--- src/rtl/stream_arbiter_unit.sv ---
// Per-output round-robin packet arbiter: each output locks onto one input stream until that
// stream's last beat. Defining STREAM_ARB_TIMEOUT_EN adds a per-output stall timeout.
module stream_arbiter_unit #(
  parameter  int S_DATA_COUNT   = 2,
  parameter  int M_DATA_COUNT   = 3,
  parameter  int TIMEOUT_CYCLES = 16,
  localparam int T_ID___WIDTH   = $clog2(S_DATA_COUNT),
  localparam int T_DEST_WIDTH   = $clog2(M_DATA_COUNT)
) (
  input  logic                                       clk_i,
  input  logic                                       rst_i,
  input  logic [S_DATA_COUNT-1:0][T_DEST_WIDTH-1:0]  s_dest_i,
  input  logic [S_DATA_COUNT-1:0]                    s_valid_i,
  input  logic [S_DATA_COUNT-1:0]                    s_last_i,
  input  logic [M_DATA_COUNT-1:0]                    m_ready_i,
  output logic [M_DATA_COUNT-1:0][T_ID___WIDTH-1:0]  grant_o,
  output logic [M_DATA_COUNT-1:0]                    arbiter_ready_o,
  output logic [M_DATA_COUNT-1:0]                    timeout_o
);

  typedef enum logic {
    IDLE   = 1'b0,
    LOCKED = 1'b1
  } state_t;

  if (S_DATA_COUNT < 2) begin : g_bad_s_count
    $error("stream_arbiter_unit: S_DATA_COUNT must be >= 2");
  end
  if (M_DATA_COUNT < 2) begin : g_bad_m_count
    $error("stream_arbiter_unit: M_DATA_COUNT must be >= 2");
  end
  if (TIMEOUT_CYCLES < 1) begin : g_bad_timeout
    $error("stream_arbiter_unit: TIMEOUT_CYCLES must be >= 1");
  end

  // Input index after idx, wrapping from the last input back to input 0.
  function automatic logic [T_ID___WIDTH-1:0] wrap_inc(input logic [T_ID___WIDTH-1:0] idx);
    return (idx == T_ID___WIDTH'(S_DATA_COUNT - 1)) ? '0 : idx + 1'b1;
  endfunction

  // First requester at or above ptr, wrapping; only meaningful when req != 0.
  function automatic logic [T_ID___WIDTH-1:0] rr_pick(
    input logic [S_DATA_COUNT-1:0] req,
    input logic [T_ID___WIDTH-1:0] ptr
  );
    logic [T_ID___WIDTH-1:0] idx;
    logic [T_ID___WIDTH-1:0] pick;
    logic                    found;
    idx   = ptr;
    pick  = ptr;
    found = 1'b0;
    for (int k = 0; k < S_DATA_COUNT; k++) begin
      if (!found && req[idx]) begin
        pick  = idx;
        found = 1'b1;
      end
      idx = wrap_inc(idx);
    end
    return pick;
  endfunction

`ifndef STREAM_ARB_TIMEOUT_EN
  assign timeout_o = '0;
`endif

  for (genvar i = 0; i < M_DATA_COUNT; i++) begin : g_out
    localparam logic [T_DEST_WIDTH-1:0] OUT_IDX = T_DEST_WIDTH'(i);

    state_t                  state;
    logic [T_ID___WIDTH-1:0] grant_q;
    logic [T_ID___WIDTH-1:0] rr_ptr;
    logic [T_ID___WIDTH-1:0] pick;
    logic [S_DATA_COUNT-1:0] req;
    logic                    beat;
    logic                    last_beat;

    // Out-of-range destinations never match any OUT_IDX, so they never request.
    for (genvar j = 0; j < S_DATA_COUNT; j++) begin : g_req
      assign req[j] = s_valid_i[j] && (s_dest_i[j] == OUT_IDX);
    end

    assign pick      = rr_pick(req, rr_ptr);
    assign beat      = (state == LOCKED) && s_valid_i[grant_q] && m_ready_i[i];
    assign last_beat = beat && s_last_i[grant_q];

`ifdef STREAM_ARB_TIMEOUT_EN
    localparam int CNT_W = $clog2(TIMEOUT_CYCLES + 1);
    logic [CNT_W-1:0] stall_cnt;
    logic             timeout_q;

    always_ff @(posedge clk_i) begin
      // NOTE: non-blocking assignments throughout sequential blocks, so every flop
      // samples the pre-edge values of its neighbours regardless of statement order.
      if (rst_i) begin
        // NOTE: grant and pointer flops are reset explicitly: grant_o must read 0 and the
        // first arbitration after reset must start from input 0.
        state     <= IDLE;
        grant_q   <= '0;
        rr_ptr    <= '0;
        stall_cnt <= '0;
        timeout_q <= 1'b0;
      end else begin
        timeout_q <= 1'b0;
        case (state)
          IDLE: begin
            if (|req) begin
              grant_q   <= pick;
              rr_ptr    <= wrap_inc(pick);
              stall_cnt <= '0;
              state     <= LOCKED;
            end
          end
          LOCKED: begin
            // The pulse fires as the count reaches the limit; the release follows one edge later.
            if (stall_cnt == CNT_W'(TIMEOUT_CYCLES)) begin
              state <= IDLE;
            end else if (beat) begin
              stall_cnt <= '0;
              if (last_beat) state <= IDLE;
            end else begin
              stall_cnt <= stall_cnt + 1'b1;
              if (stall_cnt == CNT_W'(TIMEOUT_CYCLES - 1)) timeout_q <= 1'b1;
            end
          end
          default: state <= IDLE;
        endcase
      end
    end

    assign timeout_o[i] = timeout_q;
`else
    always_ff @(posedge clk_i) begin
      // NOTE: non-blocking assignments throughout sequential blocks, so every flop
      // samples the pre-edge values of its neighbours regardless of statement order.
      if (rst_i) begin
        // NOTE: grant and pointer flops are reset explicitly: grant_o must read 0 and the
        // first arbitration after reset must start from input 0.
        state   <= IDLE;
        grant_q <= '0;
        rr_ptr  <= '0;
      end else begin
        case (state)
          IDLE: begin
            if (|req) begin
              grant_q <= pick;
              rr_ptr  <= wrap_inc(pick);
              state   <= LOCKED;
            end
          end
          LOCKED: begin
            if (last_beat) state <= IDLE;
          end
          default: state <= IDLE;
        endcase
      end
    end
`endif

    assign grant_o[i]         = grant_q;
    assign arbiter_ready_o[i] = (state == LOCKED);
  end

endmodule

--- config.mk ---
export PLATFORM = asap7
export DESIGN_NAME = stream_arbiter_unit
export DESIGN_NICKNAME = d
export VERILOG_FILES = /design/src/rtl/stream_arbiter_unit.sv
export SDC_FILE = /design/constraint.sdc
export NUM_CORES = 1
export LEC_CHECK = 0
export BUFFER_PORTS_ARGS = -buffer_cell BUFx2_ASAP7_75t_R
export CORE_MARGIN = 2.5
export CORE_UTILIZATION = 44
export CORNER = BC
export DETAILED_ROUTE_END_ITERATION = 6
export PLACE_DENSITY = 0.73
export SLEW_MARGIN = 25
export SYNTH_ARGS = -nofsm -noshare
export SYNTH_HDL_FRONTEND = slang
export SYNTH_SLANG_ARGS = --single-unit
--- constraint.sdc ---
# times in ps, capacitances in fF
create_clock -name clk_i -period 110 [get_ports clk_i]
set_input_delay 22 -clock clk_i [delete_from_list [all_inputs] [get_ports clk_i]]
set_output_delay 22 -clock clk_i [all_outputs]
set_load 10 [all_outputs]
# After elaboration in Yosys (flattened, before gate mapping)
# Cells that the tools add are included.
# totals
in_bits,13
output_inout_bits,9
word_cells,105
regBits,9
# classes
bitwise_logic,3
n_mux,45
reduce_logical,29
n_addsub,6
eq_ne,4
n_lt_le_gt_ge,9
# ops
op,count
$mux 1,42
$logic_and 1x1->1,18
$lt 1x2->1 const B,9
$add 1x1->1 const B,6
$pmux 1 s2,3
$reduce_and 2->1,3
$reduce_or 2->1,3
$eq 2x1->1 const B,2
$eq 2x2->1 const B,2
$logic_not 2->1,2
$logic_not 1->1,3
$not 1->1,3

# Longest topological paths before layout
# Gate-level depths: netlist (run 1).
# logic_depth
word_depth,10
ltp_mapped,4
ltp_nobuf,4

# Least setup slack after synthesis (run 1)
# Ideal clock, no wire load.
# synth_timing
kind,register -> register
startpoint,register g_out[0].state
endpoint,register g_out[0].state
path_stages_with_launch,5
period_less_slack_ps,118.6
setup_slack_ps,-8.6
arrival_ps,103.2
path_buffers,0
t_required_ps,94.6
setup_time_ps,15.4
path_cell_list,DFFHQNx1 > INVx2 > OR4x1 > AO21x2 > NAND2x2
# synth_via
elab_chain_len,5
word_cells_on_any_way,6
classes_between,mux: 2; bitwise: 1; reduce/logical: 3
# synth_rtl
item,line,rtl
start: declaration,69,state_t state;
start signal: assignment,138,state <= IDLE;
start signal: assignment,147,state <= LOCKED;
start signal: assignment,151,if (last_beat) state <= IDLE;
$logic_and 1x1->1 (2 in a row),83,assign beat = (state == LOCKED) && s_valid_i[grant_q] && m_ready_i[i];
$logic_and 1x1->1,84,assign last_beat = beat && s_last_i[grant_q];
$mux 1,151,
$pmux 1 s2 *,142,case (state)
# Every way passes the cells marked *; elsewhere a longest branch is shown, timed or not.
# A chain may end at the register's enable or synchronous reset.

# Worst setup path in the final report (run 1)
# layout_timing
startpoint,register g_out[0].grant_q
endpoint,output port grant_o[0] (netlist name)
# layout_rtl
item,line,rtl
start: declaration,70,logic [T_ID___WIDTH-1:0] grant_q;
start signal: assignment,145,grant_q <= pick;
end: declaration,16,"output logic [M_DATA_COUNT-1:0][T_ID___WIDTH-1:0] grant_o,"
# No word-level cell between the ends.

==> metrics.cfg, run 1 <==
[timing]
timing.fmax_ghz=7.54
worst_pin_slew_ps=23.5
post-route-min-period_ps=133
timing.clock.skew_ps=1.59
final-setup-viol-count=15
final_hold_viol_count=0
rsz0062_at_grt=true
fin_tns_setup_ps=-154
slew_headroom_pct=92.7
final.period_utilization_pct=121
finalMaxSlewViolations=0
final_setup_margin_ps=-22.7

[setup_path]
max_stage_delay_ps=43
critPathKind=reg -> out
cp_slowest_cell=DFFHQNx1
endpoint_kind=primary output
timing.critical_path.fanout_max=2
worst_setup_path_start_kind=flop
timing.critical_path.max_delay_family=flip-flops
worstPathCellList=INVx2 -> BUFx3 -> BUFx6f
buffers_inverters_on_critical_path=3
cp_data_arrival_time_ps=111
worstPathRequired_ps=88

[power_and_ir_drop]
switching_share_pct=33.5
total_switching_power_mw=0.119
comb_power_share_pct=34.7
share_clk_of_total_power_pct=25.7
pwr-share-seq_pct=39.7
power_report.internal_total_mw=0.237
peakVddDrop_v=0.00707
fin_total_pwr_mw=0.356
power.density_nw_per_um2=30400
leakage_nw=7.58

[place]
placed_area_um2=10.4
routabilityCongestion=0.463
port_buffers=18
hpwl_um=177
total_instance_count_after_detailed_placement=120

[cells_and_area]
fin_area_um2=11.7
stdcell_count=131
area_of_all_sequential_standard_cells_um2=2.62
antenna_cells_inserted=0
layout.cells.most_common_list=BUFx2 (16), BUFx3 (12), INVx1 (9), DFFHQNx1 (9)
layout-area-overhead-vs-synth_pct=40.9
nets=115
post_route_cells_drive_above_1_share_pct=54.5
fillerInstances=96
multi_input_comb_area_um2=3.95
most_common_cell_after_layout_fill_and_taps_aside=BUFx2

[floorplan]
core_region_area_um2=17.3
start_util_pct=48.1
rows=15
design.portCount=22
die_area_um2=87.3
dieHeight_um=9.35
die_w_um=9.35

[logic_synthesis]
synth_top_area_share_pct=31.6
ys_seq_area_share_pct=31.6
synth.distinct_cells=21
synth.largest_area_cell=DFFHQNx1
ys_warn_count=1
number_of_cells_produced_by_synthesis=74
netlist_area_um2=8.31
synth-seq-cells=9
mapped_avg_cell_area_um2=0.112
synth.area.top_cells=DFFHQNx1 (32%), OR4x1 (8.6%), BUFx2 (7.9%), AND4x1 (7.4%), AND4x2 (7.0%)

[clocking]
numClockSinks=9
cts-root-buf=BUFx2
cts_tree=built
postCtsHoldBufs=0
tritoncts.num_buffers=3
ctsLongestPathBuffers=2
clock_tree.htree_level_count=1
cts.clk_slew.worst_paths_ps=14
clk_latency_ps=29

[global_routing]
pin_count_of_the_biggest_net_entering_global_routing=9
grt_overflow_total=0
track_usage_pct=3.12
grt_pass1_vias=752
grt_pass1_wl_um=343

[route]
drt_pre_antenna_iters=2
wirelength_um=222
drc=0
wl_per_cell_um=1.69
antenna_violating_nets_left=0
routed-via-count=739
via_density_per_instance=5.64
drt_first_iter_violations=14

[status]
violations=negative setup slack
run_status=finished with violations

[worst_hold_path]
hp-class=in -> reg

[flow_run]
cap_viol_max_count=0

registers in the layout, indices dropped and copies added (netlist names):
register / flops
g_out.grant_q: 3
g_out.rr_ptr: 3
g_out.state: 3
final timing paths:
path | start | end | slack (ps) | depth (start not counted)
min reg2reg | g_out[0].state$_SDFF_PP0_ | g_out[0].state$_SDFF_PP0_ | 50 | 2
max | g_out[0].grant_q$_SDFFE_PP0P_ | grant_o[0] | -23 | 3
max reg2reg | g_out[2].state$_SDFF_PP0_ | g_out[2].rr_ptr$_SDFFE_PP0P_ | -12 | 4
min | rst_i | g_out[2].state$_SDFF_PP0_ | 15 | 3
power by group through the flow:
stage	registers (mW)	clock network (mW)	logic [mW]
6_report	0.141	0.0915	0.123
3_5_place_dp	0.146	0	0.102
3_3_place_gp	0.147	0	0.102
4_1_cts	0.141	0.0928	0.122
2_1_floorplan	0.146	0	0.0773
5_1_grt	0.141	0.0978	0.127
cells in the mapped netlist:
library cell,instances
NAND2x1,2
INVx1,9
AOI21x1,2
NOR2x1,4
BUFx6f,1
OR5x1,1
OR4x1,7
BUFx2,9
INVx3,2
AO32x2,1
TIELOx1,1
OA33x2,1
DFFHQNx1,9
AND4x1,6
AND4x2,5
OR3x1,2
INVx2,6
AO32x1,1
AO21x2,1
NAND2x2,1
OA211x2,3
worst reg2reg max path, stage delays in order, from the launching register on:
cell and delay, ps:
DFFHQNx1 42, BUFx3 18, AND4x2 30, NAND2x1 7, OA211x2 25
per-layer routing:
layer  part of all wire (%)  GRT usage [%]  wire [µm]  vias to the layer above
M7                        0              0          0                        -
M5                      9.5           1.97         21                        0
M2                       33           5.01         73                      373
M6                        0              0          0                        0
M1                        -              -          -                      304
M4                       14           2.78         32                       19
M3                       43           5.75         95                       43
metrics by stage:
stage	utilization, %	setup WS, ps	hold WS, ps
floorplan	-	-8.65	29.9
global placement	60.0	-12.8	46.2
detailed placement	60.0	-13.7	46.2
CTS	67.3	-22.6	14.5
global route	67.8	-25.6	14.0
finish	67.8	-22.7	14.7
layout make-up:
class / count / area share (%)
Timing Repair Buffer: 31 / 25.2
Tie cell: 3 / 1.12
Tap cell: 30 / 7.47
Clock buffer: 4 / 2.49
Inverter: 17 / 7.60
Multi-Input combinational cell: 37 / 33.7
Sequential cell: 9 / 22.4
logic make-up after synthesis:
kind of cell,count (synthesis),share of synthesized area [%]
buf+inv,27,20.4
simple gates,28,34.6
flops,9,31.6
compound gates,9,13.0
other cells,1,0.526
repair_timing:
| item | in CTS | in global routing |
|---|---|---|
| pin swaps | 6 | 0 |
| resized for setup | 18 | 0 |
| setup buffers | 6 | 1 |
| setup endpoints to repair | 12 | 15 |
Note: power is estimated with default switching activity, not from simulation.
==> run 2, diff against run 1 <==
--- a/config.mk
+++ b/config.mk
@@ -8,8 +8,8 @@
 export BUFFER_PORTS_ARGS = -buffer_cell BUFx2_ASAP7_75t_R
 export CORE_MARGIN = 2.5
-export CORE_UTILIZATION = 44
+export CORE_UTILIZATION = 49
 export CORNER = BC
 export DETAILED_ROUTE_END_ITERATION = 6
-export PLACE_DENSITY = 0.73
+export PLACE_DENSITY = 0.77
 export SLEW_MARGIN = 25
 export SYNTH_ARGS = -nofsm -noshare
==> constraint.sdc (replaced) <==
# times in ps, capacitances in fF
create_clock -name clk_i -period 150 [get_ports clk_i]
set_input_delay 30 -clock clk_i [delete_from_list [all_inputs] [get_ports clk_i]]
set_output_delay 30 -clock clk_i [all_outputs]
set_load 2 [all_outputs]
==> metrics.cfg, run 2 (synthesis results as in run 1) <==
[timing]
timing.hold.ws_ps=11.6  ; was 14.7 ps
final.period_utilization_pct=89.0
timing.fmax_ghz=7.49
post-route-min-period_ps=133
fin_tns_setup_ps=0  ; was -154 ps
final-setup-viol-count=0  ; was 15
worst_pin_slew_ps=31.8  ; was 23.5 ps
timing.clock.skew_ps=1.36  ; was 1.59 ps
rsz0062_at_grt=false  ; was true
final_hold_viol_count=0  ; unchanged
slew_headroom_pct=90.1  ; was 92.7%
finalMaxSlewViolations=0  ; unchanged

[clocking]
numClockSinks=9  ; unchanged
ctsLongestPathBuffers=2  ; unchanged
clk_latency_ps=29  ; about the same
postCtsSetupBuffers=0  ; was 6
cts_repair_resize_count=0  ; was 18
cts-root-buf=BUFx2  ; unchanged
clock_tree.htree_level_count=1  ; unchanged
tritoncts.num_buffers=3  ; unchanged
cts.clk_slew.worst_paths_ps=13  ; was 14 ps
cts_tree=built  ; unchanged
postCtsHoldBufs=0  ; unchanged

[cells_and_area]
layout.cells.most_common_list=BUFx2 (22), INVx1 (9), DFFHQNx1 (9)  ; was BUFx2 (16), BUFx3 (12), INVx1 (9), DFFHQNx1 (9)
top_regs=g_out.grant_q: 3 flops, g_out.rr_ptr: 3 flops, g_out.state: 3 flops  ; unchanged
most_common_cell_after_layout_fill_and_taps_aside=BUFx2  ; unchanged
nets=103  ; was 115
antenna_cells_inserted=0  ; unchanged
layout-area-overhead-vs-synth_pct=21.6  ; was 40.9%
post_route_cells_drive_above_1_share_pct=48.3  ; was 54.5%

[global_routing]
track_usage_pct=2.99  ; was 3.12%
pin_count_of_the_biggest_net_entering_global_routing=8  ; was 9
grt_pass1_wl_um=301  ; was 343 µm
grt_pass1_vias=641  ; was 752
grt_overflow_total=0  ; unchanged

[floorplan]
core_region_area_um2=15.3  ; was 17.3 µm²
design.portCount=22  ; unchanged
start_util_pct=54.3  ; was 48.1%
rows=14  ; was 15
die_area_um2=83.1  ; was 87.3 µm²
die_w_um=9.12  ; was 9.35 µm
dieHeight_um=9.12  ; was 9.35 µm

[setup_path]
worst_setup_path_start_kind=flop  ; unchanged
rr_worst_depth=4  ; unchanged
critPathKind=reg -> out  ; unchanged
endpoint_kind=primary output  ; unchanged
worstPathRequired_ps=120  ; was 88 ps
timing.critical_path.fanout_max=4  ; was 2
cp_data_arrival_time_ps=103  ; was 111 ps

[route]
drt_first_iter_violations=6  ; was 14
routedLengthm2_um=76  ; was 73 µm
drt_pre_antenna_iters=2  ; unchanged
wl_per_cell_um=1.70  ; was 1.69 µm
m4_length_um=33  ; was 32 µm
routed-via-count=677  ; was 739
via_density_per_instance=5.79  ; was 5.64
detailroute.wirelength.m3_um=76  ; was 95 µm
antenna_violating_nets_left=0  ; unchanged
drc=0  ; unchanged
wirelength_um=199  ; was 222 µm

[worst_hold_path]
holdPathStages=2  ; was 3
hp-class=in -> reg  ; unchanged

[status]
run_status=finished, final reports clean  ; was finished with violations

[place]
hpwl_um=170  ; was 177 µm
routabilityCongestion=0.491  ; was 0.463
port_buffers=18  ; unchanged

[power_and_ir_drop]
leakage_nw=5.69  ; was 7.58 nW
peakVddDrop_v=0.00388  ; was 0.00707 V
power.density_nw_per_um2=22200  ; was 30400 nW/µm²

[flow_run]
cap_viol_max_count=0  ; unchanged

==> run 2: layer usage <==
layer | global-route usage (%) | part of all wire (%) | vias up
M4 | 2.38 | 17 | 12
M1 | - | - | 280
M6 | 0 | 0 | 0
M3 | 4.87 | 38 | 36
M7 | 0 | 0 | -
M2 | 6.07 | 38 | 349
M5 | 1.54 | 6.0 | 0
==> run 2: power breakdown <==
part / leakage, nW / total (mW) / internal (mW) / switching [mW]
Combinational: 4.05 / 0.0521 / 0.0238 / 0.0283
Clock: 0.174 / 0.0674 / 0.0353 / 0.0321
Sequential: 1.47 / 0.105 / 0.0991 / 0.00579
Total: 5.69 / 0.224 / 0.158 / 0.0662
==> run 2: final timing paths <==
kind                                           startpoint  slack [ps]                            end
worst min-delay path                                rst_i          12      g_out[2].state$_SDFF_PP0_
worst max-delay path            g_out[1].state$_SDFF_PP0_          17             arbiter_ready_o[1]
worst min register to register  g_out[0].state$_SDFF_PP0_          48      g_out[0].state$_SDFF_PP0_
worst max register to register  g_out[0].state$_SDFF_PP0_          32  g_out[0].grant_q$_SDFFE_PP0P_
==> run 2: cell type report <==
type                       instances  area [µm²]
clock buffer                       4       0.292
fill                              99        5.21
inverter                          17       0.889
multi-input combinational         37        3.95
sequential                         9        2.62
tap                               28       0.816
tie                                3       0.131
timing repair buffer              19        1.40
==> run 2: stage by stage <==
step	instance area [µm²]	total power, mW	util [%]	worst slack (ps)	cells
floorplan	8.40	0.146	-	31.4	76
global placement	9.81	0.159	64.1	15.7	113
detailed placement	9.81	0.160	64.1	15.4	113
CTS	10.1	0.226	66.0	15.8	117
global route	10.1	0.231	66.0	12.4	117
finish	10.1	0.224	66.0	16.5	117
==> run 2: worst max-delay path, cell delays in order, from the launching register on <==
cell and delay (ps):
DFFHQNx1 47, INVx2 11, BUFx2 17
==> run 3, diff against run 2 <==
Settings changed: BUFFER_PORTS_ARGS -buffer_cell BUFx2_ASAP7_75t_R to -buffer_cell BUFx4_ASAP7_75t_R.
==> metrics.cfg, run 3 (synthesis results as in run 1) <==
[cells_and_area]
utilization_pct=68.9  ; was 66.0%
nets=102  ; was 103
antenna_cells_inserted=0  ; unchanged
post_route_cells_drive_above_1_share_pct=47.7  ; was 48.3%
most_common_cell_after_layout_fill_and_taps_aside=BUFx4  ; was BUFx2
layout.cells.most_common_list=BUFx4 (18), INVx1 (9), DFFHQNx1 (9)  ; was BUFx2 (22), INVx1 (9), DFFHQNx1 (9)
layout-area-overhead-vs-synth_pct=26.8  ; was 21.6%
top_regs=g_out.grant_q: 3 flops, g_out.rr_ptr: 3 flops, g_out.state: 3 flops  ; unchanged
stdcell_count=116  ; was 117

[floorplan]
dieHeight_um=9.12  ; unchanged
die_w_um=9.12  ; unchanged
die_area_um2=83.1  ; unchanged
design.portCount=22  ; unchanged
rows=14  ; unchanged
core_region_area_um2=15.3  ; unchanged
start_util_pct=54.3  ; unchanged

[timing]
slew_headroom_pct=89.8  ; was 90.1%
timing.fmax_ghz=7.22  ; was 7.49 GHz
timing.clock.skew_ps=1.21  ; was 1.36 ps
final.period_utilization_pct=92.4  ; was 89.0%
rsz0062_at_grt=false  ; unchanged
finalMaxSlewViolations=0  ; unchanged
worst_pin_slew_ps=32.7  ; was 31.8 ps
final-setup-viol-count=0  ; unchanged
post-route-min-period_ps=139  ; was 133 ps
fin_tns_setup_ps=0  ; unchanged
timing.hold.ws_ps=16.7  ; was 11.6 ps
final_hold_viol_count=0  ; unchanged

[clocking]
postCtsHoldBufs=0  ; unchanged
clock_tree.htree_level_count=1  ; unchanged
clk_latency_ps=29  ; about the same
numClockSinks=9  ; unchanged
cts_repair_resize_count=0  ; unchanged
cts_tree=built  ; unchanged
cts.clk_slew.worst_paths_ps=14  ; was 13 ps
ctsLongestPathBuffers=2  ; unchanged
postCtsSetupBuffers=0  ; unchanged
cts-root-buf=BUFx2  ; unchanged
tritoncts.num_buffers=3  ; unchanged

[setup_path]
endpoint_kind=primary output  ; unchanged
cp_data_arrival_time_ps=109  ; was 103 ps
timing.critical_path.fanout_max=4  ; unchanged
worst_setup_path_start_kind=flop  ; unchanged
critPathKind=reg -> out  ; unchanged
worstPathRequired_ps=120  ; about the same

[route]
drt_first_iter_violations=12  ; was 6
routed-via-count=681  ; was 677
wl_per_cell_um=1.70  ; about the same
wirelength_um=197  ; was 199 µm
via_density_per_instance=5.87  ; was 5.79
drt_pre_antenna_iters=2  ; unchanged
antenna_violating_nets_left=0  ; unchanged
drc=0  ; unchanged

[place]
hpwl_um=167  ; was 170 µm
total_instance_count_after_detailed_placement=112  ; was 113
port_buffers=18  ; unchanged
routabilityCongestion=0.464  ; was 0.491

[flow_run]
cap_viol_max_count=0  ; unchanged

[global_routing]
grt_pass1_wl_um=303  ; was 301 µm
track_usage_pct=2.99  ; about the same
pin_count_of_the_biggest_net_entering_global_routing=10  ; was 8
grt_overflow_total=0  ; unchanged
grt_pass1_vias=626  ; was 641

[status]
run_status=finished, final reports clean  ; unchanged

[worst_hold_path]
hp-class=in -> reg  ; unchanged

[power_and_ir_drop]
power.density_nw_per_um2=22000  ; was 22200 nW/µm²
peakVddDrop_v=0.00443  ; was 0.00388 V
leakage_nw=6.20  ; was 5.69 nW

## run 3: changes by cell type in the layout (fill, tap and decap cells not counted), sizes merged
cell and change:
BUF -1
## run 3: worst paths after layout
path / depth (start not counted) / startpoint / slack [ps] / end
hold / removal: 2 / rst_i / 17 / g_out[1].state$_SDFF_PP0_
hold reg to reg: 2 / g_out[0].state$_SDFF_PP0_ / 48 / g_out[0].state$_SDFF_PP0_
setup / recovery: 2 / g_out[2].state$_SDFF_PP0_ / 11 / arbiter_ready_o[2]
setup reg to reg: 4 / g_out[0].state$_SDFF_PP0_ / 32 / g_out[0].state$_SDFF_PP0_
## run 3: worst max-delay path, cell delays in order (launching register included)
cell and delay (ps):
DFFHQNx1 46, INVx1 13, BUFx4 21
## run 3: area by class of cell
class,count,area (µm²)
fill,93,4.77
multi-input combinational,37,3.95
sequential,9,2.62
timing repair buffer,18,1.84
inverter,17,0.889
tap,28,0.816
clock buffer,4,0.292
tie,3,0.131
## run 3: routing by layer
metal / share of wire [%] / wire length, µm / vias up / track usage [%]
M7: 0 / 0 / - / 0
M6: 0 / 0 / 0 / 0
M5: 6.1 / 12 / 0 / 1.23
M4: 12 / 23 / 12 / 2.08
M3: 36 / 71 / 43 / 4.41
M2: 45 / 89 / 348 / 7.12
M1: - / - / 278 / -
## run 3: stage by stage
| stage | cell area (µm²) | worst slack, ps | power (mW) |
|---|---|---|---|
| 5_1_grt | 10.5 | 7.66 | 0.238 |
| 3_3_place_gp | 10.2 | 15.4 | 0.166 |
| 2_1_floorplan | 8.40 | 31.4 | 0.146 |
| 6_report | 10.5 | 11.5 | 0.232 |
| 4_1_cts | 10.5 | 11.5 | 0.232 |
| 3_5_place_dp | 10.2 | 15.8 | 0.166 |
## run 3: report_power, final
group          switching [mW]  leakage [nW]  internal (mW)
Combinational          0.0282          4.56         0.0301
Clock                  0.0332         0.174         0.0353
Sequential            0.00585          1.47         0.0990
